File: config.mk
export PLATFORM = ihp-sg13g2
export DESIGN_NAME = temp_sensor_reader
export DESIGN_NICKNAME = d
export VERILOG_FILES = /design/src/rtl/temp_sensor_pkg.sv /design/src/rtl/temp_sensor_reader_sck_tick_gen.sv /design/src/rtl/temp_sensor_reader.sv
export SDC_FILE = /design/constraint.sdc
export NUM_CORES = 1
export LEC_CHECK = 0
export BUFFER_PORTS_ARGS = -buffer_cell sg13g2_buf_2
export CAP_MARGIN = 20
export CORE_MARGIN = 25
export CORE_UTILIZATION = 40
export CTS_BUF_LIST = sg13g2_buf_2 sg13g2_buf_4 sg13g2_buf_8
export CTS_CLUSTER_SIZE = 6
export DETAILED_ROUTE_END_ITERATION = 7
export PLACE_DENSITY = 0.62
export SETUP_SLACK_MARGIN = 0.02
export SLEW_MARGIN = 20
export SYNTH_ARGS = -nofsm -noshare
export SYNTH_HDL_FRONTEND = slang
export SYNTH_SLANG_ARGS = --single-unit
File: constraint.sdc
create_clock -name clk_i -period 1.3 [get_ports clk_i]
set_input_delay 0.195 -clock clk_i [delete_from_list [all_inputs] [get_ports clk_i]]
set_output_delay 0.195 -clock clk_i [all_outputs]
set_load 0.005 [all_outputs]
File: src/rtl/temp_sensor_pkg.sv
`default_nettype none
// ============================================================================
// Module   : temp_sensor_pkg
// Brief    : Frame layout, FSM encoding and decode helper for the
//            MAX6675-style thermocouple reader.
// Revision : 1.0 - initial release
// ============================================================================
package temp_sensor_pkg;

    localparam int FRAME_W   = 16;
    localparam int TEMP_MSB  = 14;
    localparam int TEMP_LSB  = 5;
    localparam int OPEN_BIT  = 2;
    localparam int ID_BIT    = 1;
    localparam int DUMMY_BIT = 15;
    localparam int RAW_W     = TEMP_MSB - TEMP_LSB + 1;

    localparam logic [7:0] FAIL_TEMP = 8'hFF;

    typedef enum logic [1:0] {
        ST_WAIT   = 2'd0,
        ST_SETUP  = 2'd1,
        ST_SHIFT  = 2'd2,
        ST_UPDATE = 2'd3
    } state_t;

    typedef struct packed {
        logic [7:0] temp;
        logic       fault;
    } reading_t;

    // Framing errors and open thermocouple both collapse to the fail-safe value.
    function automatic reading_t decode_frame(input logic [FRAME_W-1:0] frame);
        reading_t         r;
        logic [RAW_W-1:0] raw;
        raw = frame[TEMP_MSB:TEMP_LSB];
        if (frame[DUMMY_BIT] || frame[ID_BIT] || frame[OPEN_BIT]) begin
            r.temp  = FAIL_TEMP;
            r.fault = 1'b1;
        end else begin
            r.fault = 1'b0;
            r.temp  = (|raw[RAW_W-1:8]) ? FAIL_TEMP : raw[7:0];
        end
        return r;
    endfunction

endpackage
`default_nettype wire

File: src/rtl/temp_sensor_reader_sck_tick_gen.sv
`default_nettype none
// ============================================================================
// Module   : sck_tick_gen
// Brief    : Half-period tick for SCK; counts CLK_DIV cycles while enabled.
// Revision : 1.0 - initial release
// ============================================================================
module sck_tick_gen #(
    parameter int CLK_DIV = 50
) (
    input  logic clk_i,
    input  logic rst_i,
    input  logic i_en,
    output logic o_tick
);

    localparam int                  c_cnt_w = $clog2(CLK_DIV);
    localparam logic [c_cnt_w-1:0]  c_last  = c_cnt_w'(CLK_DIV - 1);

    logic [c_cnt_w-1:0] r_cnt;

    assign o_tick = i_en && (r_cnt == c_last);

    // Cleared whenever disabled so every frame starts on a full half-period.
    always_ff @(posedge clk_i) begin
        if (rst_i || !i_en || o_tick) begin
            r_cnt <= '0;
        end else begin
            r_cnt <= r_cnt + 1'b1;
        end
    end

endmodule
`default_nettype wire

File: src/rtl/temp_sensor_reader.sv
`default_nettype none
// ============================================================================
// Module   : temp_sensor_reader
// Brief    : Free-running SPI master reading a MAX6675-style thermocouple
//            converter and publishing an 8-bit integer temperature.
// Revision : 1.0 - initial release
// ============================================================================
module temp_sensor_reader
    import temp_sensor_pkg::*;
#(
    parameter int CLK_DIV   = 50,
    parameter int CONV_WAIT = 25_000_000
) (
    input  logic       clk_i,
    input  logic       rst_i,
    input  logic       miso_i,
    output logic       sck_o,
    output logic       cs_n_o,
    output logic [7:0] temp_o,
    output logic       valid_o,
    output logic       fault_o,
    output logic       busy_o
);

    localparam int                 c_wait_w    = $clog2(CONV_WAIT + 1);
    localparam logic [c_wait_w-1:0] c_wait_last = c_wait_w'(CONV_WAIT - 1);

    state_t               r_state;
    state_t               w_state_nxt;
    logic [1:0]           r_sync;
    logic                 w_miso_s;
    logic [c_wait_w-1:0]  r_wait_cnt;
    logic [c_wait_w-1:0]  w_wait_nxt;
    logic [3:0]           r_bit_cnt;
    logic [3:0]           w_bit_nxt;
    logic                 r_sck;
    logic                 w_sck_nxt;
    logic                 w_shift;
    logic                 w_update;
    logic                 w_tick;
    logic                 w_active;
    logic [FRAME_W-1:0]   r_frame;
    logic [7:0]           r_temp;
    logic                 r_fault;
    logic                 r_valid;
    reading_t             w_reading;

    assign w_miso_s  = r_sync[1];
    assign w_active  = (r_state == ST_SETUP) || (r_state == ST_SHIFT);
    assign w_reading = decode_frame(r_frame);

    assign cs_n_o  = ~w_active;
    assign busy_o  = w_active;
    assign sck_o   = r_sck;
    assign temp_o  = r_temp;
    assign fault_o = r_fault;
    assign valid_o = r_valid;

    sck_tick_gen #(
        .CLK_DIV (CLK_DIV)
    ) u_tick (
        .clk_i  (clk_i),
        .rst_i  (rst_i),
        .i_en   (w_active),
        .o_tick (w_tick)
    );

    always_ff @(posedge clk_i) begin
        if (rst_i) begin
            r_state <= ST_WAIT;
        end else begin
            r_state <= w_state_nxt;
        end
    end

    always_comb begin
        w_state_nxt = r_state;
        w_wait_nxt  = '0;
        w_bit_nxt   = r_bit_cnt;
        w_sck_nxt   = r_sck;
        w_shift     = 1'b0;
        w_update    = 1'b0;
        case (r_state)
            ST_WAIT: begin
                if (r_wait_cnt == c_wait_last) begin
                    w_state_nxt = ST_SETUP;
                end else begin
                    w_wait_nxt = r_wait_cnt + 1'b1;
                end
            end
            ST_SETUP: begin
                if (w_tick) begin
                    w_state_nxt = ST_SHIFT;
                    w_sck_nxt   = 1'b1;
                    w_bit_nxt   = 4'd15;
                    w_shift     = 1'b1;
                end
            end
            ST_SHIFT: begin
                // Data is captured on the same edge that raises SCK.
                if (w_tick) begin
                    if (r_sck) begin
                        w_sck_nxt = 1'b0;
                    end else if (r_bit_cnt == 4'd0) begin
                        w_state_nxt = ST_UPDATE;
                    end else begin
                        w_sck_nxt = 1'b1;
                        w_bit_nxt = r_bit_cnt - 1'b1;
                        w_shift   = 1'b1;
                    end
                end
            end
            ST_UPDATE: begin
                w_state_nxt = ST_WAIT;
                w_update    = 1'b1;
            end
            default: begin
                w_state_nxt = ST_WAIT;
            end
        endcase
    end

    always_ff @(posedge clk_i) begin
        if (rst_i) begin
            r_sync     <= '0;
            r_wait_cnt <= '0;
            r_bit_cnt  <= '0;
            r_sck      <= 1'b0;
            r_frame    <= '0;
            r_temp     <= '0;
            r_fault    <= 1'b0;
            r_valid    <= 1'b0;
        end else begin
            r_sync     <= {r_sync[0], miso_i};
            r_wait_cnt <= w_wait_nxt;
            r_bit_cnt  <= w_bit_nxt;
            r_sck      <= w_sck_nxt;
            r_valid    <= w_update;
            if (w_shift) begin
                r_frame <= {r_frame[FRAME_W-2:0], w_miso_s};
            end
            if (w_update) begin
                r_temp  <= w_reading.temp;
                r_fault <= w_reading.fault;
            end
        end
    end

endmodule
`default_nettype wire

==> results of run 1 <==
power groups by stage:
stage / Combinational, mW / Sequential (mW) / Clock (mW)
after floorplan: 0.0536 / 2.80 / 0
after global placement: 0.0682 / 2.80 / 0
after detailed placement: 0.0682 / 2.80 / 0
after CTS: 0.0685 / 2.77 / 1.60
after global routing: 0.0837 / 2.77 / 1.69
final: 0.0729 / 2.77 / 1.54
through the flow:
stage                     setup slack [ns]  power (mW)  cells  hold slack [ns]  cell area, um^2
after CTS                           0.0330        4.43    443         0.000622             6800
after global routing               0.00380        4.54    447          0.00846             6890
final                                0.132        4.38    447           0.0293             6890
after global placement               0.104        2.86    412            0.249             6330
after floorplan                     0.0918        2.85    386            0.246             6160
after detailed placement            0.0837        2.86    412            0.252             6330
critical path, cell delays in order, from the launching register on:
cell,delay (ns)
dfrbpq_1,0.20
buf_2,0.13
nand2_1,0.13
nand2_2,0.08
inv_1,0.04
buf_2,0.07
worst min-delay path by stage:
stage	startpoint	end	slack (ns)	cells past startpoint
floorplan	r_sync[0]	r_sync[1]	0.25	1
global placement	r_sync[0]	r_sync[1]	0.25	1
detailed placement	r_sync[0]	r_sync[1]	0.25	1
CTS	miso_i	r_sync[0]	0.0006	2
global route	rst_i	fault_o	0.008	2
finish	rst_i	fault_o	0.03	2
metal layers:
metal	global-route usage (%)	routed length, um	vias to the layer above
Metal1	-	-	1290
Metal4	0	122	0
Metal2	9.63	4320	984
Metal3	6.67	3530	22
Metal5	0	0	-
flip-flops by register name, summed over array words and instances, names as in the netlist:
signal        flops
r_wait_cnt       25
r_frame          16
temp_o            8
u_tick.r_cnt      6
r_bit_cnt         4
r_state           2
r_sync            2
fault_o           1
sck_o             1
valid_o           1
cell usage in the layout (no fill, tap or decap), types with 6 or more instances in the layout:
| master | instances |
|---|---|
| buf_1 | 21 |
| a21oi_1 | 30 |
| xor2_1 | 7 |
| nor2_1 | 32 |
| buf_2 | 21 |
| xnor2_1 | 21 |
| nand2_1 | 43 |
| nand4_1 | 6 |
| dfrbpq_1 | 66 |
| o21ai_1 | 9 |
| inv_1 | 28 |
| nand2b_1 | 11 |
| buf_8 | 17 |
| nor2_2 | 10 |
| nor2b_1 | 6 |
| tiehi | 66 |
| nor3_1 | 8 |
what timing repair did:
item                                    CTS  global route
endpoints found under the setup margin    0            35
setup buffers                             0             3
hold endpoints to repair                  0             1
resized for setup                         0             9
hold buffers                              0             1
cell type report:
cell class              instances  area, um^2  area share [%]
clock buffers                  17         392            5.69
multi-input cells             224        2220            32.2
repair buffers                 46         412            5.98
tie cells                      66         479            6.96
clock inverters                14        76.2            1.11
flip-flops and latches         66        3230            47.0
inverters                      14        76.2            1.11
cell families (layout without fill, tap and decap cells):
family	after synthesis	after routing
and+or+nand+nor	148	148
DFF	66	66
AOI/OAI and AO/OA	47	47
buffers and inverters	30	91
xor gates and xnor gates	28	28
other	1	66
muxes	1	1
==> impl_metrics.tcl, run 1 <==
set metrics [dict create \
    power_frac_clock_pct 35.2 \
    max_slew.worst_pin.slew_ns 0.273 \
    power.density_mw_per_mm2 636 \
    slew_viol_final 0 \
    finalSetupTns_ns 0 \
    fmax_mhz 856 \
    htreeDepth 4 \
    cts-root-buf "buf_4" \
    synth_top_cell_by_area "dfrbpq_1" \
    cts_num_sinks 66 \
    outcome "finished, violations left" \
    grt_pass1_wl_mm 13.1 \
    nWellTaps 0 \
    rr_endpoint "r_wait_cnt[16]" \
    drc 0 \
    synth_common_cells "66 x dfrbpq_1, 44 x nand2_1, 32 x nor2_1" \
    startpoint "r_state[0]" \
    fp.dieArea_mm2 0.0287 \
    path_max_fanout 8 \
    overflow 0 \
    die-width_um 169 \
    synthXorXnorAreaFrac_pct 7.14 \
    endpoint "cs_n_o" \
    reg2regPathDepth 7 \
    startpoint_type "flop" \
    rsz0062_at_grt "yes" \
    wl_per_cell_um 17.8 \
    vias 2296 \
    avgViaCountPerCell 5.14 \
    insertion_delay_ns 0.33 \
    clkTransAtPathRegs_ns 0.03 \
    fill_cells 818 \
    p_int_mw 3.74 \
    area_growth_pct 21.0 \
    p_comb_share_pct 1.7 \
    syn_area_mm2 0.00569 \
    synth_compound_area_share_pct 8.07 \
    nets 438 \
    finalClockSkew_ns 0.00406 \
    ys_seq_elements 66 \
    drv_fanout 1 \
    yosysUniqueCellTypes 35 \
    grtUsageTotal_pct 4.00 \
    p_seq_share_pct 63.2 \
    slew_headroom_pct 89.1 \
    synth.most_common_cell "dfrbpq_1" \
    min_period_over_period_pct 89.9 \
    cts.path.max_buffers 2 \
    cts_buffers 17 \
    setup_viol 0 \
    first_iter_violations 55 \
    ant_nets 0 \
    synthDominantCellAreaShare_pct 56.8 \
    antenna_found_initial 0 \
    place_hpwl_mm 5.65 \
    final_layout_size_suffix_gt1_share_pct 13.2 \
    yosys_warnings 1 \
    endpoint_kind "primary output" \
    utilization_pct 49.6 \
    reg2reg_slack_ns 0.13 \
    ioPinCount 16 \
    leakage_nw 464 \
    gp_congestion 0.483 \
    violations "max-fanout violations" \
    max_cap_viol_count 0 \
    synth_simple_gate_area_share_pct 22.9 \
    yosys_most_used_dff "dfrbpq_1" \
    port_buffers 15 \
    die_h_um 169 \
    hp-class "in -> reg" \
    synth_cells 321 \
    grt_pass1_vias 2302 \
    dr.pass1.iters 4 \
    start_util_pct 41.0 \
    antenna_cells 0 \
    swShare_pct 14.6 \
    avgSynthCellArea_um2 17.7 \
    worstReg2RegStart "r_wait_cnt[5]" \
    synthMuxAreaShare_pct 0.319 \
    grt_max_degree 17 \
    vdd_drop_max_mv 7.81 \
    crit_type "reg -> out" \
    cts_tree "done" \
    fin_crit_ns 1.17 \
    p_switching_mw 0.640 \
    cp.required_ns 1.11 \
    coreArea_mm2 0.0139 \
    hold_viol_final 0 \
    drt-total-wl_mm 7.97 \
    ys_seq_area_share_pct 56.8 \
    yosys-top-cells-area "dfrbpq_1 57%, nand2_1 5.6%, xnor2_1 5.4%" \
    cp.arrival_ns 0.97 \
    synth_comb_area_leader "simple AND/OR/NAND/NOR gates" \
    rows 31 \
]
(Power assumes the default switching activity.)
==> inputs of run 2 (changes only) <==
--- a/config.mk
+++ b/config.mk
@@ -13,8 +13,8 @@
 export CTS_CLUSTER_SIZE = 6
 export DETAILED_ROUTE_END_ITERATION = 7
 export PLACE_DENSITY = 0.62
+export RECOVER_POWER = 25
 export SETUP_SLACK_MARGIN = 0.02
-export SLEW_MARGIN = 20
 export SYNTH_ARGS = -nofsm -noshare
 export SYNTH_HDL_FRONTEND = slang
 export SYNTH_SLANG_ARGS = --single-unit
==> impl_metrics.tcl, run 2 (synthesis gave the netlist of run 1 again) <==
set metrics [dict create \
    antenna_cells 0 \
    grt_pass1_vias 2302 \
    nWellTaps 0 \
    nets 438 \
    startpoint_type "flop" \
    die_h_um 169 \
    insertion_delay_ns 0.33 \
    cts-root-buf "buf_4" \
    final_cell_mix "66 x dfrbpq_1, 66 x tiehi, 43 x nand2_1" \
    crit_type "reg -> out" \
    htreeDepth 4 \
    first_iter_violations 57 \
    die-width_um 169 \
    hold_viol_final 0 \
    final_layout_size_suffix_gt1_share_pct 10.5 \
    outcome "finished, violations left" \
    endpoint_kind "primary output" \
    min_period_over_period_pct 90.1 \
    power_mw 4.38 \
    power.density_mw_per_mm2 638 \
    gp_congestion 0.483 \
    cts_buffers 17 \
    start_util_pct 41.0 \
    fp.dieArea_mm2 0.0287 \
    coreArea_mm2 0.0139 \
    rsz0062_at_grt "yes" \
    slew_viol_final 0 \
    finalSetupTns_ns 0 \
    largest_reg_flops 25 \
    clkTransAtPathRegs_ns 0.03 \
    grtUsageTotal_pct 4.00 \
    hp-class "in -> reg" \
    max_cap_viol_count 0 \
    ioPinCount 16 \
    fmax_mhz 854 \
    wl_per_cell_um 17.8 \
    place_hpwl_mm 5.65 \
    slew_headroom_pct 89.1 \
    max_slew.worst_pin.slew_ns 0.273 \
    drv_fanout 1 \
    violations "max-fanout violations" \
    path_max_fanout 8 \
    cp.required_ns 1.11 \
    vdd_drop_max_mv 7.06 \
    cp.arrival_ns 0.98 \
    cts.path.max_buffers 2 \
    leakage_nw 464 \
    drc 0 \
    area_growth_pct 20.6 \
    rows 31 \
    grt_max_degree 17 \
    finalClockSkew_ns 0.00406 \
    setup_viol 0 \
    antenna_found_initial 0 \
    grt_pass1_wl_mm 13.1 \
    vias 2301 \
    dr.pass1.iters 4 \
    cts_num_sinks 66 \
    drt-total-wl_mm 7.95 \
    fin_crit_ns 1.17 \
    avgViaCountPerCell 5.15 \
    cts_tree "done" \
    overflow 0 \
    largest-register "r_wait_cnt" \
    port_buffers 15 \
    ant_nets 0 \
]
[run 2: cell types whose count changed in the layout (fill, tap and decap cells not counted)]
cell / previous run / this run
buf_1: 21 / 33
buf_2: 21 / 9
[run 2: final cells by class]
cell class              instances  area, um^2
flip-flops and latches         66        3230
inverters                      14        76.2
clock inverters                14        76.2
fillers                       823        7030
clock buffers                  17         392
repair buffers                 46         390
tie cells                      66         479
multi-input cells             224        2220
[run 2: final timing paths]
kind | slack, ns | depth (start not counted) | end | start
max | 0.13 | 5 | cs_n_o | r_state[0]
min | 0.08 | 2 | fault_o | rst_i
max reg2reg | 0.13 | 7 | r_wait_cnt[16] | r_wait_cnt[5]
min reg2reg | 0.26 | 1 | r_sync[1] | r_sync[0]
[run 2: what timing repair did]
item | 4_1_cts | 5_1_grt
resized for setup | 0 | 9
endpoints found under the hold margin | 0 | 1
hold buffers | 0 | 1
setup buffers | 0 | 3
setup endpoints to repair | 0 | 35
[run 2: worst max-delay path, cell delays in order (launching register included)]
cell and delay (ns):
dfrbpq_1 0.20, buf_2 0.13, nand2_1 0.13, nand2_2 0.08, inv_1 0.04, buf_2 0.07
[run 2: report_power, final]
part	switching (mW)	internal (mW)
Sequential	0.00664	2.76
Clock	0.583	0.958
Combinational	0.0503	0.0216
Total	0.640	3.74
[run 2: through the flow]
stage	util (%)	cells	hold slack [ns]	setup WS, ns	cell area, um^2
2_1_floorplan	-	386	0.246	0.0918	6160
3_3_place_gp	45.6	412	0.249	0.104	6330
3_5_place_dp	45.6	412	0.252	0.0837	6330
4_1_cts	48.9	443	0.000622	0.0330	6800
5_1_grt	49.4	447	0.0684	0.00380	6860
6_report	49.4	447	0.0774	0.129	6860
[run 2: per-layer routing]
metal	global-route usage (%)	routed length (um)	share of wire [%]
Metal2	9.63	4290	54
Metal3	6.67	3540	44
Metal4	0	126	1.6
Metal5	0	0	0
==> inputs of run 3 (changes only) <==
--- a/config.mk
+++ b/config.mk
@@ -8,11 +8,11 @@
 export BUFFER_PORTS_ARGS = -buffer_cell sg13g2_buf_2
 export CAP_MARGIN = 20
 export CORE_MARGIN = 25
-export CORE_UTILIZATION = 40
+export CORE_UTILIZATION = 35
 export CTS_BUF_LIST = sg13g2_buf_2 sg13g2_buf_4 sg13g2_buf_8
 export CTS_CLUSTER_SIZE = 6
 export DETAILED_ROUTE_END_ITERATION = 7
-export PLACE_DENSITY = 0.62
+export PLACE_DENSITY = 0.56
 export RECOVER_POWER = 25
 export SETUP_SLACK_MARGIN = 0.02
 export SYNTH_ARGS = -nofsm -noshare
==> impl_metrics.tcl, run 3 (synthesis gave the netlist of run 1 again) <==
set metrics [dict create \
    nWellTaps 0 \
    hold_viol_final 0 \
    worst_slack_ns 0.118 \
    nets 438 \
    wl_per_cell_um 18.4 \
    reg2reg_slack_ns 0.12 \
    die_h_um 178 \
    drc 0 \
    cp.arrival_ns 1.40 \
    coreArea_mm2 0.0158 \
    dp_cells 414 \
    first_iter_violations 83 \
    max_cap_viol_count 0 \
    slowest_stage "dfrbpq_1" \
    regArea_mm2 0.00323 \
    vias 2241 \
    fill_cells 992 \
    path_max_fanout 7 \
    ant_nets 0 \
    largest_reg_flops 25 \
    overflow 0 \
    vdd_drop_max_mv 12.5 \
    leakage_nw 581 \
    die-width_um 178 \
    hold_ws_ns 0.0405 \
    cts-root-buf "buf_4" \
    rows 33 \
    final_layout_size_suffix_gt1_share_pct 10.5 \
    finalSetupTns_ns 0 \
    place_hpwl_mm 6.01 \
    port_buffers 15 \
    insertion_delay_ns 0.33 \
    slew_headroom_pct 89.4 \
    avgViaCountPerCell 5.01 \
    antenna_cells 0 \
    drv_fanout 1 \
    cts_num_sinks 66 \
    slew_viol_final 0 \
    antenna_found_initial 0 \
    hp-class "in -> reg" \
    pre_cts_ws_ns 0.0674 \
    power.density_mw_per_mm2 644 \
    htreeDepth 4 \
    multi_input_area_mm2 0.00220 \
    finalClockSkew_ns 0.00426 \
    min_period_over_period_pct 90.9 \
    critPathMaxStageDelay_ns 0.22 \
    fp.dieArea_mm2 0.0315 \
    layout.cells.non_filler 447 \
    dr.pass1.iters 4 \
    violations "max-fanout violations" \
    startpoint_type "flop" \
    max_slew.worst_pin.slew_ns 0.267 \
    fmax_mhz 846 \
    endpoint_kind "flop" \
    drt-total-wl_mm 8.21 \
    worstPathCellList "and4_1, nand3_1, nor4_2, nand2b_2, buf_2, nor2_1" \
    largest-register "r_wait_cnt" \
    setup_viol 0 \
    cts_tree "done" \
    fin_crit_ns 1.18 \
    cp.required_ns 1.52 \
    gp_congestion 0.481 \
    clkTransAtPathRegs_ns 0.03 \
    utilization_pct 43.3 \
    grt_pass1_wl_mm 13.8 \
    grt_pass1_vias 2358 \
    outcome "finished, violations left" \
    ioPinCount 16 \
    cts.path.max_buffers 2 \
    grtUsageTotal_pct 3.87 \
    grt_max_degree 17 \
    start_util_pct 36.0 \
    area_growth_pct 20.3 \
    rsz0062_at_grt "no" \
    final_cell_mix "66 x dfrbpq_1, 66 x tiehi, 43 x nand2_1" \
    crit_type "reg -> reg" \
    cts_buffers 17 \
]
## run 3: where the power goes
group	internal [mW]	switching, mW
Sequential	2.76	0.00816
Clock	0.959	0.612
Combinational	0.0197	0.0477
Total	3.74	0.667
## run 3: final cells by class
cell class	count	share of cell area (%)
Inverter	14	1.11
Sequential cell	66	47.2
Tie cell	66	7.00
Clock inverter	14	1.11
Multi-Input combinational cell	224	32.2
Timing Repair Buffer	46	5.62
Clock buffer	17	5.73
## run 3: final timing paths
path                       from             end  cells past startpoint
setup / recovery  r_wait_cnt[0]  r_wait_cnt[15]                      6
hold / removal            rst_i     r_frame[14]                      2
setup reg to reg  r_wait_cnt[0]  r_wait_cnt[15]                      6
hold reg to reg       r_sync[0]       r_sync[1]                      1
## run 3: worst max-delay path: cells and delay by family, from the launching register on
kind / cells / cell delay [ns]
DFF: 1 / 0.22
buffers and inverters: 1 / 0.12
and+or+nand+nor: 5 / 0.71
## run 3: per-layer routing
metal   GRT usage (%)  up-vias  wire length [um]  part of all wire, %
Metal5              0        -                 0                    0
Metal4              0        0                38                 0.46
Metal3           5.83       14              3480                   42
Metal2           10.2      927              4690                   57
Metal1              -     1300                 -                    -
## run 3: per-stage QoR
step / area, um^2 / power (mW)
floorplan: 6160 / 2.85
global placement: 6340 / 2.86
detailed placement: 6340 / 2.86
CTS: 6830 / 4.45
global route: 6840 / 4.56
finish: 6840 / 4.41
## run 3: repair_timing
item	4_1_cts	5_1_grt
endpoints found under the setup margin	0	24
hold buffers	1	0
endpoints found under the hold margin	1	0
gates resized for setup	0	8
setup buffers	0	1
